### config.mk
export PLATFORM = ihp-sg13g2
export DESIGN_NAME = seven_seg_scan_ctrl
export DESIGN_NICKNAME = d
export VERILOG_FILES = /design/src/rtl/seven_seg_scan_ctrl.sv
export SDC_FILE = /design/constraint.sdc
export NUM_CORES = 1
export LEC_CHECK = 0
export ABC_AREA = 1
export BUFFER_PORTS_ARGS = -buffer_cell sg13g2_buf_2
export CORE_MARGIN = 24
export CORE_UTILIZATION = 40
export DETAILED_ROUTE_END_ITERATION = 10
export PLACE_DENSITY_LB_ADDON = 0.25
export SYNTH_ARGS = -nofsm -noshare
export SYNTH_HDL_FRONTEND = slang
export SYNTH_SLANG_ARGS = --single-unit
### constraint.sdc
create_clock -name clk -period 2 [get_ports clk]
set_input_delay 0.3 -clock clk [delete_from_list [all_inputs] [get_ports clk]]
set_output_delay 0.3 -clock clk [all_outputs]
set_load 0.02 [all_outputs]
### src/rtl/seven_seg_scan_ctrl.sv
// seven_seg_scan_ctrl
// Time-multiplexed scan controller for common-anode 7-segment digits that share
// one BCD-to-7-segment decoder. Double-buffers the BCD value so the display only
// changes at frame boundaries, inserts an all-off gap between digits against
// ghosting, and computes leading-zero suppression itself because RBO cannot be
// chained across a multiplexed display.
module seven_seg_scan_ctrl #(
    parameter int NUM_DIGITS = 4,
    parameter int PRESCALE   = 1000,
    parameter int GAP_CYCLES = 2
) (
    input  logic                    clk,
    input  logic                    rst,
    input  logic                    en,
    input  logic                    load,
    input  logic [4*NUM_DIGITS-1:0] bcd_in,
    input  logic                    lz_en,
    input  logic                    lamp_test,
    input  logic                    blank,
    output logic [NUM_DIGITS-1:0]   dig_n,
    output logic [3:0]              dec_bcd,
    output logic                    dec_lt,
    output logic                    dec_bi,
    output logic                    dec_rbi,
    output logic                    frame_done
);

    localparam int CNT_RANGE = (PRESCALE > GAP_CYCLES) ? PRESCALE : GAP_CYCLES;
    localparam int CNT_W     = $clog2((CNT_RANGE > 2) ? CNT_RANGE : 2);
    localparam int IDX_W     = $clog2(NUM_DIGITS);

    localparam logic [IDX_W-1:0] IDX_TOP  = IDX_W'(NUM_DIGITS - 1);
    localparam logic [CNT_W-1:0] PRE_LAST = CNT_W'(PRESCALE - 1);
    localparam logic [CNT_W-1:0] GAP_LAST = CNT_W'((GAP_CYCLES > 0) ? GAP_CYCLES - 1 : 0);

    typedef enum logic [1:0] {
        S_IDLE  = 2'd0,
        S_DRIVE = 2'd1,
        S_GAP   = 2'd2
    } state_t;

    state_t                  r_state, w_nxt_state;
    logic [IDX_W-1:0]        r_idx, w_nxt_idx;
    logic [CNT_W-1:0]        r_cnt, w_nxt_cnt;

    logic [4*NUM_DIGITS-1:0] r_pending, r_active, w_act_next;
    logic [NUM_DIGITS-1:0]   r_pend_mask, r_mask, w_mask_next, w_lz_mask;
    logic                    r_pend_flag;
    logic                    w_enter_drive, w_copy;

    logic [NUM_DIGITS-1:0]   r_dig_n, w_nxt_dig_n;
    logic [3:0]              r_bcd, w_nxt_bcd;
    logic                    r_lt, w_nxt_lt;
    logic                    r_bi, w_nxt_bi;
    logic                    r_rbi, w_nxt_rbi;
    logic                    r_fd, w_nxt_fd;

    assign dig_n      = r_dig_n;
    assign dec_bcd    = r_bcd;
    assign dec_lt     = r_lt;
    assign dec_bi     = r_bi;
    assign dec_rbi    = r_rbi;
    assign frame_done = r_fd;

    // Suppression mask of the incoming value: a digit is blanked while it and every more significant digit are zero; digit 0 always shows.
    always_comb begin
        logic v_run;
        w_lz_mask = '0;
        v_run     = lz_en;
        for (int i = NUM_DIGITS - 1; i >= 1; i--) begin
            v_run        = v_run & (bcd_in[4*i +: 4] == 4'd0);
            w_lz_mask[i] = v_run;
        end
    end

    // Scan sequencing and next output values; outputs are computed from the next state so they are registered alongside it.
    always_comb begin
        logic v_adv;
        w_nxt_state   = r_state;
        w_nxt_idx     = r_idx;
        w_nxt_cnt     = r_cnt;
        w_nxt_fd      = 1'b0;
        w_enter_drive = 1'b0;
        v_adv         = 1'b0;

        if (!en) begin
            w_nxt_state = S_IDLE;
            w_nxt_idx   = IDX_TOP;
            w_nxt_cnt   = '0;
        end else begin
            case (r_state)
                S_IDLE: begin
                    w_nxt_state   = S_DRIVE;
                    w_nxt_idx     = IDX_TOP;
                    w_nxt_cnt     = '0;
                    w_enter_drive = 1'b1;
                end
                S_DRIVE: begin
                    if (r_cnt == PRE_LAST) begin
                        if (GAP_CYCLES > 0) begin
                            w_nxt_state = S_GAP;
                            w_nxt_cnt   = '0;
                        end else begin
                            v_adv = 1'b1;
                        end
                    end else begin
                        w_nxt_cnt = r_cnt + 1'b1;
                    end
                end
                S_GAP: begin
                    if (r_cnt == GAP_LAST) begin
                        v_adv = 1'b1;
                    end else begin
                        w_nxt_cnt = r_cnt + 1'b1;
                    end
                end
                default: begin
                    w_nxt_state = S_IDLE;
                    w_nxt_idx   = IDX_TOP;
                    w_nxt_cnt   = '0;
                end
            endcase
        end

        // Advancing from the last digit wraps to the MS digit and marks the frame boundary.
        if (v_adv) begin
            w_nxt_state   = S_DRIVE;
            w_nxt_cnt     = '0;
            w_enter_drive = 1'b1;
            if (r_idx == '0) begin
                w_nxt_idx = IDX_TOP;
                w_nxt_fd  = 1'b1;
            end else begin
                w_nxt_idx = r_idx - 1'b1;
            end
        end

        // Pending value becomes active only when a frame starts, so the display never tears.
        w_copy      = w_enter_drive && (w_nxt_idx == IDX_TOP) && r_pend_flag;
        w_act_next  = w_copy ? r_pending   : r_active;
        w_mask_next = w_copy ? r_pend_mask : r_mask;

        w_nxt_dig_n = '1;
        w_nxt_bcd   = r_bcd;
        w_nxt_lt    = r_lt;
        w_nxt_bi    = 1'b0;
        w_nxt_rbi   = r_rbi;
        if (w_nxt_state == S_DRIVE) begin
            w_nxt_dig_n[w_nxt_idx] = 1'b0;
            for (int i = 0; i < NUM_DIGITS; i++) begin
                if (w_nxt_idx == IDX_W'(i)) begin
                    w_nxt_bcd = w_act_next[4*i +: 4];
                end
            end
            w_nxt_rbi = ~w_mask_next[w_nxt_idx];
            w_nxt_lt  = ~lamp_test;
            w_nxt_bi  = lamp_test | ~blank;
        end
    end

    // State, digit index and dwell counter.
    always_ff @(posedge clk or posedge rst) begin
        if (rst) begin
            r_state <= S_IDLE;
            r_idx   <= IDX_TOP;
            r_cnt   <= '0;
        end else begin
            r_state <= w_nxt_state;
            r_idx   <= w_nxt_idx;
            r_cnt   <= w_nxt_cnt;
        end
    end

    // Double buffer: loads land in pending; active and its mask update only at frame start.
    always_ff @(posedge clk or posedge rst) begin
        if (rst) begin
            r_pending   <= '0;
            r_pend_mask <= '0;
            r_pend_flag <= 1'b0;
            r_active    <= '0;
            r_mask      <= '0;
        end else begin
            if (load) begin
                r_pending   <= bcd_in;
                r_pend_mask <= w_lz_mask;
                r_pend_flag <= 1'b1;
            end else if (w_copy) begin
                r_pend_flag <= 1'b0;
            end
            r_active <= w_act_next;
            r_mask   <= w_mask_next;
        end
    end

    // Registered decoder and digit-select outputs.
    always_ff @(posedge clk or posedge rst) begin
        if (rst) begin
            r_dig_n <= '1;
            r_bcd   <= 4'd0;
            r_lt    <= 1'b1;
            r_bi    <= 1'b0;
            r_rbi   <= 1'b1;
            r_fd    <= 1'b0;
        end else begin
            r_dig_n <= w_nxt_dig_n;
            r_bcd   <= w_nxt_bcd;
            r_lt    <= w_nxt_lt;
            r_bi    <= w_nxt_bi;
            r_rbi   <= w_nxt_rbi;
            r_fd    <= w_nxt_fd;
        end
    end

endmodule

# Word level (Yosys, flattened, before mapping)

Cells that the tools add are included.

Add/subtract/negate cells: 2
Order comparisons: 2
Equality and inequality tests: 9
Muxes and demuxes: 35
Bitwise gates (word level): 8
Reductions and logical operators: 13

Operators by type and width:

| operator              | count |
|---|---|
| $mux 10               | 4 |
| $mux 4                | 6 |
| $pmux 10 s2           | 1 |
| $mux 16               | 1 |
| $mux 2                | 7 |
| $mux 1                | 13 |
| $logic_not 4->1       | 3 |
| $add 10x1->10 const B | 1 |
| $eq 10x1->1 const B   | 1 |
| $eq 10x10->1 const B  | 1 |
| $eq 2x1->1 const B    | 3 |
| $eq 2x2->1 const B    | 3 |
| $logic_not 2->1       | 3 |
| $pmux 2 s3            | 1 |
| $ne 4x4->1 const B    | 1 |
| $not 4->4             | 1 |
| $reduce_bool 4->1     | 1 |
| $and 1x1->1           | 3 |
| $logic_and 1x1->1     | 3 |
| $lt 2x3->1 const B    | 1 |
| $not 1->1             | 3 |
| $bmux 1 s2            | 1 |
| $demux 1 s2           | 1 |
| $ge 2x1->1 const B    | 1 |
| 5 further kinds       | 5 |

Bits in registers: 66
Input bits: 23
Output and inout port bits: 12
Word-level logic and storage cells: 83

# Longest topological paths before layout

Gate-level depths: netlist of run 1.

Word-level depth: 13
Mapped depth: 18
Mapped depth without buffers: 15

# Worst setup path after synthesis of run 1

No wires, ideal clock.

Kind: input to register
Start: input port en
End: register r_bcd[3], in the netlist dec_bcd[3]
Setup time: 119 ps
Arrival: 1415 ps
Required time: 1881 ps
Setup slack: 465 ps
Cell stages on the path: 16
Path buffers: 3
Cell sequence: nand3_1 nor2_1 nand3_1 nand2_1 nand3_1 buf_8 nand3_1 buf_4 buf_8 nand2_1 nand2_1 nor2b_1 nor2_1 nand2_1 nand2_1 nand2_1

Longest elaborated chain between the ends: 10
Elaborated cells between the ends (all ways): 21
Those cells by class: eq/ne (4); mux (12); reduce/logical (5)

RTL lines:

| element                                 | line     | RTL |
|---|---|---|
| start, declared                         | 14       | `input logic en,` |
| $mux 2 / $mux 1 (equally long branches) | 86       | `if (!en) begin` |
| $mux 2                                  | 126      | `if (v_adv) begin` |
| $eq 2x2->1                              | 139, 151 |  |
| $logic_and 1x1->1 (2 in series)         | 139      | `w_copy = w_enter_drive && (w_nxt_idx == IDX_TOP) && r_pend_flag;` |
| $mux 16                                 | 140      | `w_act_next = w_copy ? r_pending : r_active;` |
| $mux 4 (4 in series)                    | 151      | `if (w_nxt_idx == IDX_W'(i)) begin` |
| end signal, assigned                    | 206      | `r_bcd <= w_nxt_bcd;` |
| end, declared                           | 52       | `logic [3:0] r_bcd, w_nxt_bcd;` |

Several ways; a longest one is shown, not always the timed one. The select of a mux whose other input is x is not followed.
A chain may end at the register's enable or synchronous reset.

# Worst setup path in the final report of run 1

Start: register r_state[0]
End: register r_rbi, in the netlist dec_rbi

Longest elaborated chain between the ends: 12
Elaborated cells between the ends (all ways): 24
Those cells by class: eq/ne (4); mux (15); bitwise (1); reduce/logical (4)

RTL lines:

| element                                         | line | RTL |
|---|---|---|
| start, declared                                 | 42   | `state_t r_state, w_nxt_state;` |
| start signal, assigned                          | 168  | `r_state <= w_nxt_state;` |
| $eq 2x2->1 / $eq 2x1->1 (equally long branches) | 91   | `case (r_state)` |
| $reduce_or 2->1 (no line)                       | -    |  |
| $mux 2                                          | 91   |  |
| $mux 2                                          | 86   |  |
| $mux 2                                          | 126  |  |
| $eq 2x2->1                                      | 139  |  |
| $logic_and 1x1->1 (*) (2 in series)             | 139  |  |
| $mux 4 (*)                                      | 141  | `w_mask_next = w_copy ? r_pend_mask : r_mask;` |
| via w_mask_next[1]                              | 47   | `logic [NUM_DIGITS-1:0] r_pend_mask, r_mask, w_mask_next, w_lz_mask;` |
| $bmux 1 s2 (*)                                  | 155  | `w_nxt_rbi = ~w_mask_next[w_nxt_idx];` |
| $mux 1 (not written as such) (*)                | 155  |  |
| $not 1->1 (*)                                   | 155  |  |
| end signal, assigned                            | 209  | `r_rbi <= w_nxt_rbi;` |
| end, declared                                   | 55   | `logic r_rbi, w_nxt_rbi;` |

The timed path passes the listed nets; every way through them passes the cells marked *. The select of a mux whose other input is x is not followed.

==> results of run 1 <==
final timing paths:
path,start,to,slack (ps),cells past startpoint
hold / removal,blank,dec_bi,120,2
setup / recovery,r_state[0],dec_rbi,280,15
setup reg to reg,r_state[0],dec_rbi,280,15
hold reg to reg,r_mask[0],r_mask[0],290,1
max in group asynchronous,rst,r_pend_mask[2],1220,4
min in group asynchronous,rst,r_state[0],310,2
cell families (layout without fill, tap and decap cells):
| group | Yosys count | in the layout | synth area share |
|---|---|---|---|
| AOI/OAI and AO/OA | 34 | 34 | 0.05662 |
| and+or+nand+nor | 165 | 165 | 0.2442 |
| muxes | 7 | 7 | 0.02304 |
| DFF | 66 | 66 | 0.5866 |
| buffers and inverters | 72 | 152 | 0.08690 |
| xor gates and xnor gates | 1 | 1 | 0.002633 |
routing by layer:
metal / share of wire / global-route usage
Metal2: 0.52 / 0.1098
Metal4: 0.0095 / 0
Metal3: 0.47 / 0.08103
Metal5: 0 / 0
report_power, final:
group | switching (mW) | internal (mW) | total, mW
Clock | 0.376 | 0.623 | 0.999
Combinational | 0.195 | 0.130 | 0.325
Sequential | 0.0376 | 1.99 | 2.02
Total | 0.609 | 2.74 | 3.35
layout make-up:
type / instances / area, um2 / area share
Timing Repair Buffer: 61 / 511.7 / 0.08064
Multi-Input combinational cell: 207 / 1800 / 0.2837
Inverter: 60 / 332.0 / 0.05233
Clock inverter: 14 / 76.20 / 0.01201
Sequential cell: 66 / 3233 / 0.5096
Clock buffer: 17 / 391.9 / 0.06177
flip-flops by register name, summed over array words and instances, names as in the netlist, 2 cells and up:
register     cells
r_mask           4
r_idx            2
r_pend_mask      3
r_cnt           10
dig_n            4
r_active        16
dec_bcd          4
r_state          2
r_pending       16
through the flow:
step	area [um2]	instances	util	hold WS [ps]
5_1_grt	6345	425	0.4777	91.82
4_1_cts	6345	425	0.4777	99.98
3_3_place_gp	5877	394	0.4425	270.8
6_report	6345	425	0.4777	115.9
3_5_place_dp	5877	394	0.4425	278.9
2_1_floorplan	5512	345	-	256.4
cells in the final DEF, fill, tap and decap left out, drive strengths merged, types with 7 or more instances in the layout:
cell type,Yosys,routed
buf,12,78
inv,60,74
nand2,72,72
dfrbpq,66,66
nor2,39,39
o21ai,20,20
nand4,13,13
a21oi,13,13
nor3,11,11
nand2b,9,9
nor2b,8,8
nand3,7,7
mux2,7,7
==> flow_metrics.env, run 1 <==
export IMPL_routed_wl_um=8888
export IMPL_yosysTopAreaCell="dfrbpq_1"
export IMPL_grt_overflow=0
export IMPL_dp_hpwl_um=6963
export IMPL_ios=35
export IMPL_cts_max_path_buffers=2
export IMPL_path_class="reg2reg"
export IMPL_fin_crit_sh=0.8621
export IMPL_rsz0062_at_grt="false"
export IMPL_worst_ep_required_time_ps=2210
export IMPL_track_usage=0.04696
export IMPL_critPathMostFrequentCell="nor2_1"
export IMPL_netlist_area_um2=5512
export IMPL_start_util=0.4150
export IMPL_grt_max_degree=17
export IMPL_clock_skew_ps=3.801
export IMPL_netlist_top_cells_count="66 x dfrbpq_1, 66 x nand2_1, 59 x inv_1, 39 x nor2_1, 20 x o21ai_1"
export IMPL_wl_per_cell_um=20.91
export IMPL_syn_num_nets=368
export IMPL_grt_pass1_wl_um=14210
export IMPL_drv_slew=0
export IMPL_dp_slack_ps=125.2
export IMPL_wl_metal2_um=4632
export IMPL_drtIter0Drc=87
export IMPL_core_area_um2=13280
export IMPL_cts_resized=0
export IMPL_setup_violations_final=0
export IMPL_slowest_delay_ps=200
export IMPL_fmax_mhz=580.0
export IMPL_htree_levels=4
export IMPL_ctsRootBufferMaster="buf_4"
export IMPL_drv_fanout=1
export IMPL_worst_pin_slew_ps=232.0
export IMPL_status="complete, but fails checks"
export IMPL_violations="max-fanout violations"
export IMPL_drtAntennaViolNets=0
export IMPL_ir_drop_uv=4556
export IMPL_maxCapViolations=0
export IMPL_crit_path_top_delay_cell="dfrbpq_1"
export IMPL_cts_tree="built"
export IMPL_path_clk_slew_ps=30
export IMPL_numPortBuffers=34
export IMPL_ys_warn_count=1
export IMPL_p_per_area_nw_per_um2=527.7
export IMPL_dieArea_um2=27350
export IMPL_yosysSeqAreaShare=0.5866
export IMPL_avgSynthCellArea_um2=15.98
export IMPL_leakagePower_nw=463.3
export IMPL_clk_latency_ps=330
export IMPL_power_mw=3.348
export IMPL_die_h_um=165.4
export IMPL_synthCells=345
export IMPL_crit_buf_inv=3
export IMPL_fin_crit_ps=1724
export IMPL_cts_buffers=17
export IMPL_cp_top_family="simple AND/OR/NAND/NOR gates"
export IMPL_nets=436
export IMPL_drive_above_1_share=0.1459
export IMPL_cts_sinks=66
export IMPL_max_slew_margin_rel=0.9075
export IMPL_antenna_found_initial=0
export IMPL_worstSetupEndpointType="flop"
export IMPL_cp_max_fo=6
export IMPL_fin_ws_ps=275.7
export IMPL_nFillCells=791
export IMPL_diodes=0
export IMPL_die_width_um=165.4
export IMPL_synth_area_top_cells="dfrbpq_1 59%, nand2_1 8.7%, inv_1 5.8%"
export IMPL_drc=0
export IMPL_num_rows=30
export IMPL_hold_buffers=0
export IMPL_path_cells="inv_4, nand3_1, nor2_1, nand2_2, nor2_1, nand2_1, nand3_1, nand3_1, buf_2, buf_1, o21ai_1, nand2_1, nand2_1, nor2_1, nor2_1"
export IMPL_drt_pass1_iterations=4
export IMPL_startpoint_type="flop"
export IMPL_worstPathArrival_ps=1930
export IMPL_vias=2287
export IMPL_synth_top_area_frac=0.5866
export IMPL_cts_setup_buffers=0
export IMPL_ys_flop_type="dfrbpq_1"
export IMPL_yosys_register_bits=66
export IMPL_avgViaCountPerCell=5.381
export IMPL_globalplace_congestion=0.4856
export IMPL_metal3_length_um=4172
export IMPL_metal4WireLength_um=84
export IMPL_taps=0
export IMPL_ys_types=22
export IMPL_hp_class="in2reg"
export IMPL_grt_pass1_vias=2403
export IMPL_syn2layout_area_growth_pct=15.11
export IMPL_hold_viol_final=0
export IMPL_tns_ps=0
Note: power is estimated with default switching activity, not from simulation.
==> run 2: changes to the inputs <==
- CORE_ASPECT_RATIO: default -> 1.1
==> flow_metrics.env, run 2 (synthesis gave the netlist of run 1 again) <==
export IMPL_syn2layout_area_growth_pct=15.31
export IMPL_routed_wl_um=8927
export IMPL_start_util=0.4206
export IMPL_dp_hpwl_um=6959
export IMPL_grt_max_degree=17
export IMPL_taps=0
export IMPL_hold_buffers=0
export IMPL_p_per_area_nw_per_um2=526.7
export IMPL_diodes=0
export IMPL_tns_ps=0
export IMPL_violations="max-fanout violations"
export IMPL_cts_max_path_buffers=2
export IMPL_drtIter0Drc=85
export IMPL_max_slew_margin_rel=0.9075
export IMPL_worstHoldStart="blank"
export IMPL_num_rows=31
export IMPL_top_regs="r_active (16), r_pending (16), r_cnt (10)"
export IMPL_leakagePower_nw=449.3
export IMPL_drv_fanout=1
export IMPL_cts_tree="built"
export IMPL_cts_resized=0
export IMPL_dp_slack_ps=128.0
export IMPL_rsz0062_at_grt="false"
export IMPL_globalplace_congestion=0.4986
export IMPL_metal3_length_um=4052
export IMPL_hp_class="in2reg"
export IMPL_dieArea_um2=27370
export IMPL_nets=436
export IMPL_grt_overflow=0
export IMPL_holdPathStages=2
export IMPL_fmax_mhz=581.8
export IMPL_clk_latency_ps=330
export IMPL_wl_per_cell_um=21.00
export IMPL_numPortBuffers=34
export IMPL_cts_buffers=17
export IMPL_r2r_slack_ps=280
export IMPL_drv_slew=0
export IMPL_maxCapViolations=0
export IMPL_grt_pass1_vias=2437
export IMPL_drtAntennaViolNets=0
export IMPL_avgViaCountPerCell=5.384
export IMPL_drt_pass1_iterations=4
export IMPL_cp_max_fo=7
export IMPL_ir_drop_uv=9615
export IMPL_worstSetupEndpointType="flop"
export IMPL_die_h_um=171.1
export IMPL_min_to="dec_bi"
export IMPL_ios=35
export IMPL_worst_pin_slew_ps=231.9
export IMPL_cts_setup_buffers=0
export IMPL_startpoint_type="flop"
export IMPL_hold_viol_final=0
export IMPL_final_common_cell="inv_1"
export IMPL_path_clk_slew_ps=30
export IMPL_track_usage=0.04794
export IMPL_metal4WireLength_um=125
export IMPL_path_class="reg2reg"
export IMPL_grt_pass1_wl_um=14670
export IMPL_r2r_start="r_state[0]"
export IMPL_core_area_um2=13110
export IMPL_setup_violations_final=0
export IMPL_ctsRootBufferMaster="buf_4"
export IMPL_antenna_found_initial=0
export IMPL_drive_above_1_share=0.1412
export IMPL_drc=0
export IMPL_fin_crit_sh=0.8595
export IMPL_htree_levels=4
export IMPL_status="complete, but fails checks"
export IMPL_vias=2288
export IMPL_worst_ep_required_time_ps=2220
export IMPL_wl_metal2_um=4749
export IMPL_worstPathArrival_ps=1940
export IMPL_cts_sinks=66
export IMPL_fin_ws_ps=281.1
export IMPL_die_width_um=159.9
export IMPL_final_cell_mix="73 x inv_1, 66 x nand2_1, 66 x dfrbpq_1"
export IMPL_fin_crit_ps=1719
export IMPL_clock_skew_ps=12.44
export IMPL_worstReg2RegEnd="dec_bcd[0]"
export IMPL_rr_worst_depth=15
run 2: area by class of cell:
| class | instances | area [um2] |
|---|---|---|
| multi-input cells | 207 | 1800 |
| flip-flops and latches | 66 | 3233 |
| clock buffers | 17 | 391.9 |
| clock inverters | 14 | 76.20 |
| repair buffers | 61 | 522.5 |
| fillers | 792 | 6750 |
| inverters | 60 | 332.0 |
run 2: critical path, stage by stage (launching register included):
cell      delay (ps)
dfrbpq_1         200
inv_4             30
nand3_1          160
nor2_1           120
nand2_2           80
and2_1           100
nor2_1            80
buf_1            160
buf_1            160
nand4_1          160
nand2_1           80
nor2_1            40
nor2_1            70
nand2_1           70
nand2_1           50
nand2_1           40
run 2: report_power, final:
part / internal [mW] / switching (mW)
clock network: 0.623 / 0.374
registers: 1.99 / 0.0382
logic: 0.132 / 0.194
total: 2.74 / 0.607
run 2: per-stage QoR:
stage	std cells	cell area, um2	power (mW)	util	hold WS (ps)
global placement	394	5888	2.367	0.4493	268.1
floorplan	345	5512	2.261	-	256.4
global route	425	6356	3.488	0.4850	87.70
CTS	425	6356	3.377	0.4850	108.8
detailed placement	394	5888	2.373	0.4493	272.3
finish	425	6356	3.347	0.4850	116.9
run 2: per-layer routing:
layer	up-vias	part of all wire	GRT usage
Metal4	0	0.014	0
Metal2	982	0.53	0.1185
Metal3	25	0.45	0.07817
Metal5	-	0	0
Metal1	1281	-	-
run 2: worst max-delay path by stage:
| stage | to | cells past startpoint | slack [ps] | from |
|---|---|---|---|---|
| finish | dec_bcd[0] | 15 | 280 | r_state[0] |
| CTS | dec_bcd[0] | 16 | 280 | r_state[0] |
| global placement | dec_bcd[0] | 15 | 170 | en |
| global route | dec_bcd[0] | 16 | 80 | r_state[0] |
| detailed placement | dec_bcd[0] | 16 | 130 | en |
| floorplan | dec_bcd[0] | 1 | 340 | rst |
==> run 3: changes to the inputs <==
- clock period: 2 -> 1.86 ns (I/O delays scaled with it)
==> flow_metrics.env, run 3 (synthesis gave the netlist of run 1 again) <==
export IMPL_cp_max_fo=7
export IMPL_grt_pass1_wl_um=13950
export IMPL_crit_path_top_delay_cell="dfrbpq_1"
export IMPL_place_area_um2=5911
export IMPL_drive_above_1_share=0.1508
export IMPL_fmax_mhz=604.9
export IMPL_drt_pass1_iterations=4
export IMPL_intPower_mw=2.948
export IMPL_antenna_found_initial=0
export IMPL_avgViaCountPerCell=5.230
export IMPL_track_usage=0.04599
export IMPL_multiInputGateArea_um2=1800
export IMPL_tns_ps=0
export IMPL_clock_skew_ps=5.025
export IMPL_final_common_cell="inv_1"
export IMPL_syn2layout_area_growth_pct=16.26
export IMPL_drtIter0Drc=108
export IMPL_hold_buffers=0
export IMPL_final_cell_mix="73 x inv_1, 66 x nand2_1, 66 x dfrbpq_1"
export IMPL_ir_drop_uv=9662
export IMPL_top_regs="r_active (16), r_pending (16), r_cnt (10)"
export IMPL_grt_overflow=0
export IMPL_globalplace_congestion=0.4983
export IMPL_grt_max_degree=17
export IMPL_dp_slack_ps=35.18
export IMPL_fin_crit_ps=1653
export IMPL_grt_pass1_vias=2401
export IMPL_final_cell_area_um2=6408
export IMPL_ios=35
export IMPL_cts_max_path_buffers=2
export IMPL_p_per_area_nw_per_um2=561.3
export IMPL_path_cells="inv_1, nor2_1, nor2b_1, nand2_2, nor2_1, nand2_1, nand3_1, buf_2, buf_2, nand4_1, nand2_1, nor2_1, nor2_1, nand2_1, nand2_1, nand2_1"
export IMPL_layout_cells_non_filler=431
export IMPL_startpoint_type="flop"
export IMPL_slowest_delay_ps=210
export IMPL_nets=442
export IMPL_rsz0062_at_grt="false"
export IMPL_num_rows=31
export IMPL_maxCapViolations=0
export IMPL_regArea_um2=3233
export IMPL_htree_levels=4
export IMPL_clk_latency_ps=330
export IMPL_p_sw_frac=0.1803
export IMPL_start_util=0.4206
export IMPL_die_h_um=171.1
export IMPL_path_class="reg2reg"
export IMPL_violations="max-fanout violations"
export IMPL_drv_fanout=1
export IMPL_worstPathArrival_ps=1870
export IMPL_worstSetupEndpointType="flop"
export IMPL_die_width_um=159.9
export IMPL_max_slew_margin_rel=0.9080
export IMPL_status="complete, but fails checks"
export IMPL_p_sw_uw=648.4
export IMPL_cts_sinks=66
export IMPL_drtAntennaViolNets=0
export IMPL_drc=0
export IMPL_worst_pin_slew_ps=230.8
export IMPL_final_core_util=0.4890
export IMPL_hold_viol_final=0
export IMPL_setup_violations_final=0
export IMPL_power_frac_comb=0.097
export IMPL_power_mw=3.597
export IMPL_worst_ep_required_time_ps=2070
export IMPL_wl_per_cell_um=20.10
export IMPL_dp_hpwl_um=6803
export IMPL_diodes=0
export IMPL_leakagePower_nw=449.5
export IMPL_numPortBuffers=34
export IMPL_nFillCells=779
export IMPL_ctsRootBufferMaster="buf_4"
export IMPL_fin_crit_sh=0.8888
export IMPL_hp_class="in2reg"
export IMPL_core_area_um2=13110
export IMPL_cts_buffers=17
export IMPL_fin_ws_ps=206.8
export IMPL_taps=0
export IMPL_crit_buf_inv=3
export IMPL_path_clk_slew_ps=30
export IMPL_cp_top_family="simple AND/OR/NAND/NOR gates"
export IMPL_critPathMostFrequentCell="nand2_1"
export IMPL_p_seq_frac=0.604
export IMPL_dp_cells=397
export IMPL_pwr_share_clk=0.298
export IMPL_drv_slew=0
export IMPL_cts_tree="built"
export IMPL_vias=2254
export IMPL_dieArea_um2=27370
export IMPL_routed_wl_um=8663
export IMPL_timing_hold_ws_ps=95.50
==> run 3: per-layer routing <==
| layer | track usage | wire length, um | share of wire |
|---|---|---|---|
| Metal4 | 0 | 57 | 0.0066 |
| Metal3 | 0.07767 | 4103 | 0.47 |
| Metal5 | 0 | 0 | 0 |
| Metal2 | 0.1101 | 4502 | 0.52 |
==> run 3: worst reg2reg max path, stage delays in order, from the launching register on <==
cell and delay [ps]:
dfrbpq_1 210, inv_1 40, nor2_1 80, nor2b_1 140
nand2_2 90, nor2_1 70, nand2_1 80, nand3_1 110
buf_2 120, buf_2 110, nand4_1 100, nand2_1 80
nor2_1 40, nor2_1 80, nand2_1 80, nand2_1 50
nand2_1 50
==> run 3: timing repair <==
action,in CTS,in global routing
setup buffers,0,3
resized for setup,0,4
setup endpoints to repair,0,5
endpoints found under the hold margin,0,0
==> run 3: final cells by class <==
cell class                 count  area share
timing repair buffer          67     0.08975
clock buffer                  17     0.06116
clock inverter                14     0.01189
inverter                      60     0.05181
multi-input combinational    207      0.2809
sequential                    66      0.5045
==> run 3: path summary, 6_finish.rpt <==
path	to	slack, ps	cells after the start	from
hold / removal	dec_bi	100	2	blank
hold reg to reg	r_mask[0]	280	1	r_mask[0]
setup / recovery	dec_bcd[1]	210	16	r_cnt[0]
max in group asynchronous	r_pending[3]	1100	4	rst
setup reg to reg	dec_bcd[1]	210	16	r_cnt[0]
min in group asynchronous	r_active[11]	220	2	rst
==> run 3: power groups by stage <==
stage	sequential, mW	clock, mW	combinational [mW]
global placement	2.19	0	0.353
floorplan	2.20	0	0.228
finish	2.17	1.07	0.350
global route	2.19	1.17	0.399
detailed placement	2.19	0	0.356
CTS	2.18	1.10	0.357
